`config.mk`:
```
export PLATFORM = ihp-sg13g2
export DESIGN_NAME = seg7_scan_counter
export DESIGN_NICKNAME = d
export VERILOG_FILES = /design/src/rtl/seg7_scan_counter.sv
export SDC_FILE = /design/constraint.sdc
export NUM_CORES = 1
export LEC_CHECK = 0
export BUFFER_PORTS_ARGS = -buffer_cell sg13g2_buf_2
export CORE_ASPECT_RATIO = 0.6
export CORE_UTILIZATION = 64
export CTS_CLUSTER_DIAMETER = 40
export DETAILED_ROUTE_END_ITERATION = 10
export MAX_ROUTING_LAYER = Metal4
export PLACE_DENSITY = 0.87
export SETUP_SLACK_MARGIN = 0.5
export SYNTH_ARGS = -nofsm -noshare
export SYNTH_HDL_FRONTEND = slang
export SYNTH_SLANG_ARGS = --single-unit
```
`constraint.sdc`:
```
create_clock -name clk -period 3.3 [get_ports clk]
set_clock_uncertainty 0.2 [all_clocks]
set_input_delay 0.33 -clock clk [delete_from_list [all_inputs] [get_ports clk]]
set_output_delay 0.33 -clock clk [all_outputs]
set_load 0.05 [all_outputs]
```
`src/rtl/seg7_scan_counter.sv`:
```
// Hex up/down counter with a prescaled tick and a multiplexed 7-segment scan.
// Optional build macro LZ_BLANK_EN blanks leading-zero digits.
module seg7_scan_counter #(
  parameter int TICK_DIV = 10000000,
  parameter int SCAN_DIV = 1000,
  parameter int DIGITS   = 4
) (
  input  logic                clk,
  input  logic                rst_n,
  input  logic                run,
  input  logic                up,
  input  logic                clr,
  output logic [4*DIGITS-1:0] value,
  output logic [6:0]          seg,
  output logic [DIGITS-1:0]   dig_sel,
  output logic                tick,
  output logic                wrap
);

  localparam int PW = (TICK_DIV > 1) ? $clog2(TICK_DIV) : 1;
  localparam int SW = (SCAN_DIV > 1) ? $clog2(SCAN_DIV) : 1;
  localparam int VW = 4 * DIGITS;

  localparam logic [PW-1:0] PRE_MAX  = PW'(TICK_DIV - 1);
  localparam logic [SW-1:0] SCAN_MAX = SW'(SCAN_DIV - 1);
  localparam logic [1:0]    IDX_MAX  = 2'(DIGITS - 1);

  logic [PW-1:0] r_pre;
  logic [SW-1:0] r_scan;
  logic [1:0]    r_idx;
  logic [VW-1:0] r_value;
  logic          r_tick;
  logic          r_wrap;

  logic          w_event;
  logic          w_wrap;
  logic [VW-1:0] w_next;
  logic [3:0]    w_nib;
  logic [6:0]    w_seg;

  function automatic logic [6:0] hex7(input logic [3:0] n);
    logic [6:0] s;
    unique case (n)
      4'h0: s = 7'h3F;
      4'h1: s = 7'h06;
      4'h2: s = 7'h5B;
      4'h3: s = 7'h4F;
      4'h4: s = 7'h66;
      4'h5: s = 7'h6D;
      4'h6: s = 7'h7D;
      4'h7: s = 7'h07;
      4'h8: s = 7'h7F;
      4'h9: s = 7'h6F;
      4'hA: s = 7'h77;
      4'hB: s = 7'h7C;
      4'hC: s = 7'h39;
      4'hD: s = 7'h5E;
      4'hE: s = 7'h79;
      4'hF: s = 7'h71;
    endcase
    return s;
  endfunction

  assign w_event = run && (r_pre == PRE_MAX);
  assign w_next  = up ? r_value + VW'(1)
                      : r_value - VW'(1);
  assign w_wrap  = up ? (r_value == '1)
                      : (r_value == '0);

  always_ff @(posedge clk or negedge rst_n) begin
    if (!rst_n) begin
      r_pre   <= '0;
      r_value <= '0;
      r_tick  <= 1'b0;
      r_wrap  <= 1'b0;
    end else if (clr) begin
      r_pre   <= '0;
      r_value <= '0;
      r_tick  <= 1'b0;
      r_wrap  <= 1'b0;
    end else begin
      r_tick <= w_event;
      r_wrap <= w_event && w_wrap;
      if (run)
        r_pre <= w_event ? '0 : r_pre + PW'(1);
      if (w_event)
        r_value <= w_next;
    end
  end

  // Scan runs free of run/clr so the display never stalls.
  always_ff @(posedge clk or negedge rst_n) begin
    if (!rst_n) begin
      r_scan <= '0;
      r_idx  <= '0;
    end else if (r_scan == SCAN_MAX) begin
      r_scan <= '0;
      r_idx  <= (r_idx == IDX_MAX) ? 2'd0
                                   : r_idx + 2'd1;
    end else begin
      r_scan <= r_scan + SW'(1);
    end
  end

  always_comb begin
    w_nib = 4'h0;
    for (int i = 0; i < DIGITS; i++)
      if (r_idx == 2'(i))
        w_nib = r_value[4*i +: 4];
  end

  assign w_seg = hex7(w_nib);

`ifdef LZ_BLANK_EN
  logic w_blank;

  always_comb begin
    w_blank = (r_idx != 2'd0);
    for (int i = 0; i < DIGITS; i++)
      if ((2'(i) >= r_idx) && (r_value[4*i +: 4] != 4'h0))
        w_blank = 1'b0;
  end

  assign seg = w_blank ? 7'h00 : w_seg;
`else
  assign seg = w_seg;
`endif

  assign dig_sel = DIGITS'(1) << r_idx;
  assign value   = r_value;
  assign tick    = r_tick;
  assign wrap    = r_wrap;

endmodule
```
==> flow_summary.json, run 1 <==
{
  "synthFlopType": "dfrbpq_1",
  "p_leak_nw": 180.3,
  "dieWidth_um": 160.5,
  "die_area_sq_um": 17710,
  "critPathMaxStageDelay_ns": 0.32,
  "min_path_type": "in -> reg",
  "fin_cells": 435,
  "holdPathStages": 2,
  "finalCritPeriodShare_pct": 67.94,
  "rows": 19,
  "netlist-cell-type-count": 33,
  "reg2reg_depth": 7,
  "drv_fanout": 0,
  "grt_pass1_wl_um": 18420,
  "io_buffers": 33,
  "drive_gt1_share_pct": 10.34,
  "synth.area.top_cells": "dfrbpq_1 44%, nor2_1 5.4%, xnor2_1 4.8%",
  "peakVddDrop_v": 0.003891,
  "vias": 2927,
  "synth.most_common_cell": "dfrbpq_1",
  "taps": 0,
  "path_cells": "buf_1 > mux4_1 > buf_1 > nand2b_1 > a21o_1 > mux2_1 > buf_2",
  "max_slew_margin_pct": 85.30,
  "grt.total_usage_pct": 12.27,
  "reg2reg_setup_slack_ns": 1.52,
  "start_kind": "flip-flop",
  "critPathKind": "reg -> out",
  "reg2reg_to": "value[10]",
  "fin_setup_tns_ns": 0,
  "place_congestion": 0.6217,
  "drc": 0,
  "drv_cap": 0,
  "ys_top_cells_by_count": "54 x dfrbpq_1, 45 x nor2_1, 24 x nand3_1, 23 x a21oi_1",
  "syn2layout_area_growth_pct": 7.706,
  "cts.clk_slew.worst_paths_ns": 0.05,
  "finalSetupViolCount": 0,
  "grt_max_degree": 9,
  "path_max_fanout": 8,
  "hpwl_um": 8633,
  "fmax_mhz": 446.0,
  "power.density_nw_per_um2": 178.0,
  "path_delay_family": "buffers and inverters",
  "wl_metal4_um": 460,
  "synth_area_sq_um": 6051,
  "cp.required_ns": 2.77,
  "h-tree-depth": 3,
  "dp.cells": 424,
  "yosysSeqAreaShare_pct": 43.72,
  "pin_count": 34,
  "cts_root_buffer": "buf_4",
  "nNetsFinal": 440,
  "timing.rr.start": "r_pre[0]",
  "grt_setup_unrepaired": "false",
  "via_per_inst": 6.729,
  "dr.pass1.iters": 4,
  "cp_common_cell": "buf_1",
  "design.core.area_sq_um": 8963,
  "ant_nets": 0,
  "crit_buf_inv": 3,
  "cts_resized": 0,
  "min_period_ns": 2.242,
  "cts_tree": "done",
  "floorplan.initialDensity_pct": 67.51,
  "wl_metal2_um": 5519,
  "clockBufferDepth": 2,
  "synth-seq-cells": 54,
  "synth_fp_nets": 385,
  "yosys_warnings": 1,
  "antenna_found_initial": 0,
  "netlist_instances": 380,
  "num_antenna_cells": 0,
  "routed_wirelength_um": 11200,
  "wl_metal3_um": 5221,
  "cp_data_arrival_time_ns": 1.71,
  "hold_viol_final": 0,
  "hold_buffers": 0,
  "postCtsSetupRepairBufs": 0,
  "outcome": "complete, no violations",
  "gr-total-overflow": 0,
  "cts_buffers": 9,
  "cp_slowest_cell": "mux4_1",
  "tightest_slew_ns": 0.3687,
  "drt_iter0_markers": 139,
  "wl_per_cell_um": 25.75,
  "end_kind": "output port",
  "yosysTopAreaCellShare_pct": 43.72,
  "die_h_um": 110.3,
  "post_synth.cell_area_avg_sq_um": 15.92,
  "yosysTopAreaCell": "dfrbpq_1",
  "holdPathEnd": "r_pre[15]",
  "clock-sinks": 54,
  "clk_latency_ns": 0.24,
  "grt_pass1_vias": 2976,
  "hp-start": "clr",
  "maxSlewViolCount": 0
}
## cells in the final DEF (no fill, tap or decap), drive strengths merged, types with 9 or more instances in the layout
cell type | synthesis | final
a21oi | 24 | 24
nor4 | 17 | 17
nand2 | 17 | 17
nor3 | 16 | 16
xnor2 | 20 | 20
dfrbpq | 54 | 54
inv | 13 | 15
nand3 | 24 | 24
o21ai | 20 | 20
and3 | 9 | 9
xor2 | 13 | 13
buf | 24 | 77
nor2 | 46 | 46
or3 | 12 | 12
nand4 | 13 | 13
## metal layers
| metal | up-vias | part of all wire (%) | track usage (%) |
|---|---|---|---|
| Metal2 | 1327 | 49 | 21.49 |
| Metal3 | 104 | 47 | 14.47 |
| Metal5 | - | 0 | - |
| Metal4 | 0 | 4.1 | 0.1299 |
| Metal1 | 1496 | - | - |
## state kept, by name (all words and copies together) (netlist names)
name and flops:
r_idx 2, value 16, tick 1, r_pre 24
r_scan 10, wrap 1
## final cells by class
cell class              instances  area, sq um
clock buffers                   9        130.6
inverters                      13        70.76
flip-flops and latches         54         2645
clock inverters                 2        10.89
multi-input cells             289         3106
repair buffers                 68        553.4
fillers                       429         2446
## cells by family (layout without fill, tap and decap cells)
logic type,after synthesis,in the layout,synth area share [%]
AND/OR/NAND/NOR,191,191,30.08
flip-flops,54,54,43.72
AO/OA/AOI/OAI,53,53,8.422
buffers and inverters,37,92,4.948
XOR/XNOR,33,33,7.916
multiplexers,12,12,4.918
## worst max path at each step
stage                     startpoint  endpoint  slack (ns)  cells past startpoint
after floorplan             value[6]    seg[5]        1.48                      5
after global placement      r_idx[1]    seg[1]        1.42                      7
after detailed placement    r_idx[1]    seg[3]        1.34                      7
after CTS                   r_idx[1]    seg[3]        1.06                      7
after global routing        r_idx[1]    seg[3]        0.96                      7
final                       r_idx[1]    seg[3]        1.06                      7
## metrics by stage
stage	hold slack, ns	utilization (%)	instance area [sq um]	setup WS (ns)	power [mW]
2_1_floorplan	0.06778	-	6051	1.479	0.9101
3_3_place_gp	0.07828	71.13	6376	1.420	0.9263
3_5_place_dp	0.08281	71.13	6376	1.338	0.9276
4_1_cts	0.05888	72.71	6517	1.064	1.164
5_1_grt	0.05345	72.71	6517	0.9551	1.191
6_report	0.06375	72.71	6517	1.058	1.160
## power breakdown
group	internal, mW	total, mW	switching (mW)
clock network	0.103	0.246	0.143
registers	0.879	0.880	0.00177
logic	0.00990	0.0343	0.0244
## worst reg2reg max path: stages, from the launching register on
cell      delay (ns)
dfrbpq_1        0.23
and4_1          0.25
and4_1          0.21
nand4_1         0.12
buf_1           0.18
buf_1           0.20
or3_1           0.19
a21oi_1         0.07
No activity file was read; power rests on OpenSTA's default activity.
==> inputs of run 2 (changes only) <==
--- a/config.mk
+++ b/config.mk
@@ -7,11 +7,11 @@
 export LEC_CHECK = 0
 export BUFFER_PORTS_ARGS = -buffer_cell sg13g2_buf_2
 export CORE_ASPECT_RATIO = 0.6
-export CORE_UTILIZATION = 64
+export CORE_UTILIZATION = 60
 export CTS_CLUSTER_DIAMETER = 40
 export DETAILED_ROUTE_END_ITERATION = 10
 export MAX_ROUTING_LAYER = Metal4
-export PLACE_DENSITY = 0.87
+export PLACE_DENSITY = 0.82
 export SETUP_SLACK_MARGIN = 0.5
 export SYNTH_ARGS = -nofsm -noshare
 export SYNTH_HDL_FRONTEND = slang
==> constraint.sdc (replaced) <==
create_clock -name clk -period 2.15 [get_ports clk]
set_clock_uncertainty 0.2 [all_clocks]
set_input_delay 0.215 -clock clk [delete_from_list [all_inputs] [get_ports clk]]
set_output_delay 0.215 -clock clk [all_outputs]
set_load 0.05 [all_outputs]
==> run 2 against run 1 <==
Effect of this change:
- final cell count increased by 6.0%
- via count increased by 7.7%
- core utilization decreased by 1.2 points
- register-to-register slack got worse by 0.96 ns
- critical endpoint unchanged
==> flow_summary.json, run 2 (synthesis results as in run 1) <==
{
  "outcome": "complete, no violations",
  "wl_per_cell_um": 26.22,
  "cp.required_ns": 1.74,
  "clockBufferDepth": 2,
  "routed_wirelength_um": 12090,
  "h-tree-depth": 3,
  "taps": 0,
  "grt_pass1_vias": 3148,
  "grt.total_usage_pct": 12.22,
  "grt_pass1_wl_um": 19110,
  "start_kind": "flip-flop",
  "drc": 0,
  "cts_root_buffer": "buf_4",
  "via_per_inst": 6.835,
  "peakVddDrop_v": 0.003417,
  "min_path_type": "reg -> reg",
  "reg2reg_to": "value[15]",
  "syn2layout_area_growth_pct": 15.35,
  "pin_count": 34,
  "drive_gt1_share_pct": 18.22,
  "area.sequential_sq_um": 2665,
  "die_h_um": 112.8,
  "rows": 20,
  "max_slew_margin_pct": 88.49,
  "reg2reg_setup_slack_ns": 0.56,
  "path_cells": "buf_8 > mux4_1 > buf_2 > nor3_1 > a21oi_1 > mux2_1 > buf_4",
  "nNetsFinal": 461,
  "clk_latency_ns": 0.24,
  "drt_iter0_markers": 221,
  "critPathKind": "reg -> out",
  "finalCritPeriodShare_pct": 81.82,
  "grt_max_degree": 9,
  "gr-total-overflow": 0,
  "tightest_slew_ns": 0.2886,
  "p_leak_nw": 215.2,
  "io_buffers": 33,
  "vias": 3151,
  "crit_start": "r_idx[1]",
  "drv_cap": 0,
  "dr.pass1.iters": 4,
  "largest_register_ffs": 24,
  "hpwl_um": 8577,
  "fin_setup_tns_ns": 0,
  "cp_data_arrival_time_ns": 1.34,
  "most-common-layout-cells": "43 x nor2_1, 43 x dfrbpq_1, 42 x buf_1",
  "clock-sinks": 54,
  "design.core.area_sq_um": 9761,
  "die_area_sq_um": 18570,
  "largest-register": "r_pre",
  "drv_fanout": 0,
  "place_congestion": 0.5868,
  "antenna_found_initial": 0,
  "finalSetupViolCount": 0,
  "ant_nets": 0,
  "power_mw": 1.815,
  "fillCellCount": 444,
  "end_kind": "output port",
  "cts.clk_slew.worst_paths_ns": 0.05,
  "cts_tree": "done",
  "critPathMaxStageDelay_ns": 0.25,
  "grt_setup_unrepaired": "true",
  "min_period_ns": 1.759,
  "reg2reg_depth": 6,
  "crit_end": "seg[3]",
  "timing.rr.start": "value[6]",
  "maxSlewViolCount": 0,
  "floorplan.initialDensity_pct": 61.99,
  "path_max_fanout": 5,
  "holdWs_ns": 0.1035,
  "cts_buffers": 9,
  "num_antenna_cells": 0,
  "dieWidth_um": 164.6,
  "hold_viol_final": 0,
  "power.density_nw_per_um2": 260.0,
  "fmax_mhz": 568.5,
  "multiInputGateArea_sq_um": 3163,
  "cp_slowest_cell": "mux4_1"
}
==> run 2: changes by cell type in the layout (fill, tap and decap cells not counted), sizes merged <==
cell,delta
buf,+23
dlygate4sd3,+3
==> run 2: worst max-delay path, delay by kind of cell, from the launching register on <==
kind	cells	cell delay (ns)
mux	2	0.38
buf+inv	3	0.31
flops	1	0.20
simple gates	1	0.15
compound gates	1	0.07
==> run 2: timing repair <==
item                       4_1_cts  5_1_grt
resized for setup               24       15
hold endpoints to repair         6        2
setup buffers                   13        5
setup endpoints to repair       27       23
hold buffers                     1        2
pin swaps                        3        3
==> run 2: cell type report <==
class / instances / area share, %
multi-input combinational: 289 / 45.31
sequential: 54 / 38.19
timing repair buffer: 89 / 12.92
clock buffer: 14 / 2.391
inverter: 13 / 1.040
clock inverter: 2 / 0.1560
==> run 2: stage by stage <==
stage,cell area [sq um],setup slack (ns),cells,util [%]
2_1_floorplan,6075,0.5181,380,-
3_3_place_gp,6401,0.3955,424,65.58
3_5_place_dp,6401,0.3378,424,65.58
4_1_cts,6831,0.4311,454,69.98
5_1_grt,6980,0.3040,461,71.51
6_report,6980,0.3909,461,71.51
==> run 2: report_power, final <==
| part | internal, mW | switching, mW |
|---|---|---|
| Combinational | 0.0183 | 0.0392 |
| Sequential | 1.35 | 0.00262 |
| Clock | 0.183 | 0.222 |
| Total | 1.55 | 0.264 |
==> run 2: layer usage <==
| layer | GRT usage [%] | vias to the layer above | routed length (um) |
|---|---|---|---|
| Metal1 | - | 1550 | - |
| Metal2 | 20.28 | 1460 | 5789 |
| Metal3 | 15.24 | 141 | 5659 |
| Metal4 | 0.1759 | 0 | 637 |
| Metal5 | - | - | 0 |
==> run 2: how the worst min path moves through the flow <==
stage | startpoint | to | slack (ns) | cells after the start
6_report | r_scan[1] | r_scan[1] | 0.10 | 1
5_1_grt | r_scan[1] | r_scan[1] | 0.12 | 1
4_1_cts | run | r_pre[0] | 0.0001 | 3
3_5_place_dp | r_scan[1] | r_scan[1] | 0.09 | 1
3_3_place_gp | r_scan[2] | r_scan[2] | 0.08 | 1
2_1_floorplan | r_scan[1] | r_scan[1] | 0.07 | 1
==> inputs of run 3 (changes only) <==
--- a/config.mk
+++ b/config.mk
@@ -5,13 +5,14 @@
 export SDC_FILE = /design/constraint.sdc
 export NUM_CORES = 1
 export LEC_CHECK = 0
+export ABC_AREA = 1
 export BUFFER_PORTS_ARGS = -buffer_cell sg13g2_buf_2
 export CORE_ASPECT_RATIO = 0.6
-export CORE_UTILIZATION = 60
+export CORE_UTILIZATION = 54
 export CTS_CLUSTER_DIAMETER = 40
 export DETAILED_ROUTE_END_ITERATION = 10
 export MAX_ROUTING_LAYER = Metal4
-export PLACE_DENSITY = 0.82
+export PLACE_DENSITY = 0.78
 export SETUP_SLACK_MARGIN = 0.5
 export SYNTH_ARGS = -nofsm -noshare
 export SYNTH_HDL_FRONTEND = slang
==> constraint.sdc (replaced) <==
create_clock -name clk -period 1.6 [get_ports clk]
set_clock_uncertainty 0.2 [all_clocks]
set_input_delay 0.16 -clock clk [delete_from_list [all_inputs] [get_ports clk]]
set_output_delay 0.16 -clock clk [all_outputs]
set_load 0.05 [all_outputs]
==> run 3 against run 2 <==
Effect of this change:
- the flow now finishes with violations (negative setup slack)
- via count grew 28%
- global-route usage grew 1.0 points
- critical path type unchanged
- critical endpoint is now seg[2]
- final area grew 22%
- sequential share of layout area shrank 6.5 points
- sequential cell count is the same
- critical path depth grew 3
- count of clock-buffer cells in the layout is the same
- non-clock buffer count grew 94
- routed wire length grew 37%
- first-iteration DRC count grew 59%
==> flow_summary.json, run 3 <==
{
  "power_mw": 2.521,
  "fillCellCount": 422,
  "finalCritPeriodShare_pct": 112.5,
  "largest-register": "r_pre",
  "swShare_pct": 16.40,
  "routed_wirelength_um": 16530,
  "cp.required_ns": 1.24,
  "die_h_um": 117.4,
  "cp_data_arrival_time_ns": 1.44,
  "ys_top_cells_by_count": "81 x nand2_1, 58 x inv_1, 54 x dfrbpq_1, 46 x nor2_1, 32 x o21ai_1",
  "synth-seq-cells": 54,
  "design_area_sq_um": 8497,
  "cp_slowest_cell": "dfrbpq_2",
  "place_congestion": 0.5573,
  "dieWidth_um": 172.4,
  "max_slew_margin_pct": 90.68,
  "most-common-layout-cells": "116 x buf_1, 52 x nand2_1, 44 x inv_1",
  "synth.most_common_cell": "nand2_1",
  "yosys_warnings": 1,
  "peakVddDrop_v": 0.006391,
  "largest_register_ffs": 24,
  "min_period_ns": 1.800,
  "design.core.area_sq_um": 10860,
  "critPathKind": "reg -> out",
  "synth_fp_nets": 462,
  "cts_tree": "done",
  "ant_nets": 0,
  "via_per_inst": 6.329,
  "vias": 4044,
  "dr.pass1.iters": 6,
  "finalSetupViolCount": 44,
  "place_area_sq_um": 6788,
  "grt_max_degree": 9,
  "io_buffers": 33,
  "clockBufferDepth": 2,
  "gr-total-overflow": 0,
  "clock-sinks": 54,
  "grt_pass1_wl_um": 22730,
  "nNetsFinal": 639,
  "floorplan.initialDensity_pct": 56.29,
  "hold_viol_final": 0,
  "end_kind": "output port",
  "antenna_found_initial": 0,
  "rows": 21,
  "start_kind": "flip-flop",
  "yosysSeqAreaShare_pct": 43.28,
  "path_max_fanout": 7,
  "yosysTopAreaCellShare_pct": 43.28,
  "final_common_cell": "buf_1",
  "drc": 0,
  "fin_setup_tns_ns": -6.079,
  "drive_gt1_share_pct": 33.49,
  "yosysTopAreaCell": "dfrbpq_1",
  "clkPwrFrac_pct": 22.9,
  "cts_root_buffer": "buf_4",
  "wl_per_cell_um": 25.87,
  "violations": "negative setup slack",
  "maxSlewViolCount": 0,
  "pin_count": 34,
  "internal-power_mw": 2.108,
  "cts_buffers": 9,
  "drv_cap": 0,
  "syn2layout_area_growth_pct": 39.00,
  "power.density_nw_per_um2": 296.8,
  "drv_fanout": 0,
  "fin_ws_ns": -0.2003,
  "synth.area.top_cells": "dfrbpq_1 43%, nand2_1 9.6%, nor2_1 5.5%",
  "post_synth.cell_area_avg_sq_um": 13.38,
  "path_cells": "inv_4 > nor2_2 > buf_2 > nand2_2 > and3_2 > o21ai_1 > buf_2 > buf_1 > nand2_2 > buf_8",
  "drt_iter0_markers": 351,
  "netlist_instances": 457,
  "critPathMaxStageDelay_ns": 0.24,
  "min_path_type": "in -> reg",
  "power.switching_mw": 0.4136,
  "p_leak_nw": 220.1,
  "cts.clk_slew.worst_paths_ns": 0.06,
  "grt.total_usage_pct": 13.24,
  "grt_pass1_vias": 3771,
  "num_antenna_cells": 0,
  "grt_setup_unrepaired": "true",
  "outcome": "complete, but fails checks",
  "fmax_mhz": 555.5,
  "synth_area_sq_um": 6113,
  "die_area_sq_um": 20240,
  "taps": 0,
  "netlist-cell-type-count": 29,
  "h-tree-depth": 3,
  "power_frac_seq_pct": 72.0,
  "synthFlopType": "dfrbpq_1",
  "hpwl_um": 9800,
  "clk_latency_ns": 0.24,
  "p_comb_share_pct": 5.2,
  "tightest_slew_ns": 0.2336
}
-- run 3: final cells by class --
cell class	instances	area, sq um	area share, %
inverters	59	391.9	4.612
multi-input cells	327	3373	39.70
repair buffers	183	1865	21.95
clock inverters	2	10.89	0.1281
flip-flops and latches	54	2689	31.65
clock buffers	14	166.9	1.965
-- run 3: logic make-up after synthesis --
group,share of synthesized area (%)
AO/OA/AOI/OAI,10.74
XOR/XNOR,6.887
buffers and inverters,7.362
flip-flops,43.28
AND/OR/NAND/NOR,31.73
-- run 3: per-layer routing --
layer / routed length, um / part of all wire (%) / global-route usage, %
Metal2: 8040 / 49 / 22.71
Metal4: 1471 / 8.9 / 0.1554
Metal5: 0 / 0 / -
Metal3: 7022 / 42 / 16.09
-- run 3: what timing repair did --
item | CTS | global route
setup buffers | 77 | 28
setup endpoints to repair | 59 | 64
resized for setup | 83 | 66
pin swaps | 34 | 48
hold buffers | 1 | 1
endpoints found under the hold margin | 3 | 1
-- run 3: final timing paths --
check | start | endpoint | slack, ns | cells past startpoint
setup / recovery | r_idx[0] | seg[2] | -0.20 | 10
hold / removal | run | r_pre[22] | 0.01 | 5
setup reg to reg | r_pre[0] | r_pre[3] | -0.18 | 18
hold reg to reg | r_scan[2] | r_scan[2] | 0.10 | 1
max in group asynchronous | rst_n | value[5] | 0.80 | 2
min in group asynchronous | rst_n | r_pre[17] | 0.05 | 2
-- run 3: metrics by stage --
stage,cells,hold slack [ns],utilization [%],setup slack (ns)
after global routing,639,0.02122,78.25,-0.3468
final,639,0.01413,78.25,-0.2003
after global placement,516,0.05283,62.51,0.01821
after detailed placement,516,0.05531,62.51,-0.05695
after CTS,610,0.002091,73.20,-0.1126
after floorplan,457,0.04506,-,0.005724
-- run 3: power groups by stage --
stage	registers, mW	logic [mW]	clock network, mW
after detailed placement	1.84	0.101	0
after global placement	1.84	0.0996	0
after global routing	1.81	0.140	0.636
final	1.81	0.130	0.577
after CTS	1.81	0.115	0.576
after floorplan	1.84	0.0570	0
-- run 3: worst max-delay path: cells and delay by family, from the launching register on --
kind	cells	cell delay, ns
AOI/OAI and AO/OA	1	0.17
and+or+nand+nor	4	0.34
DFF	1	0.24
buffers and inverters	5	0.46
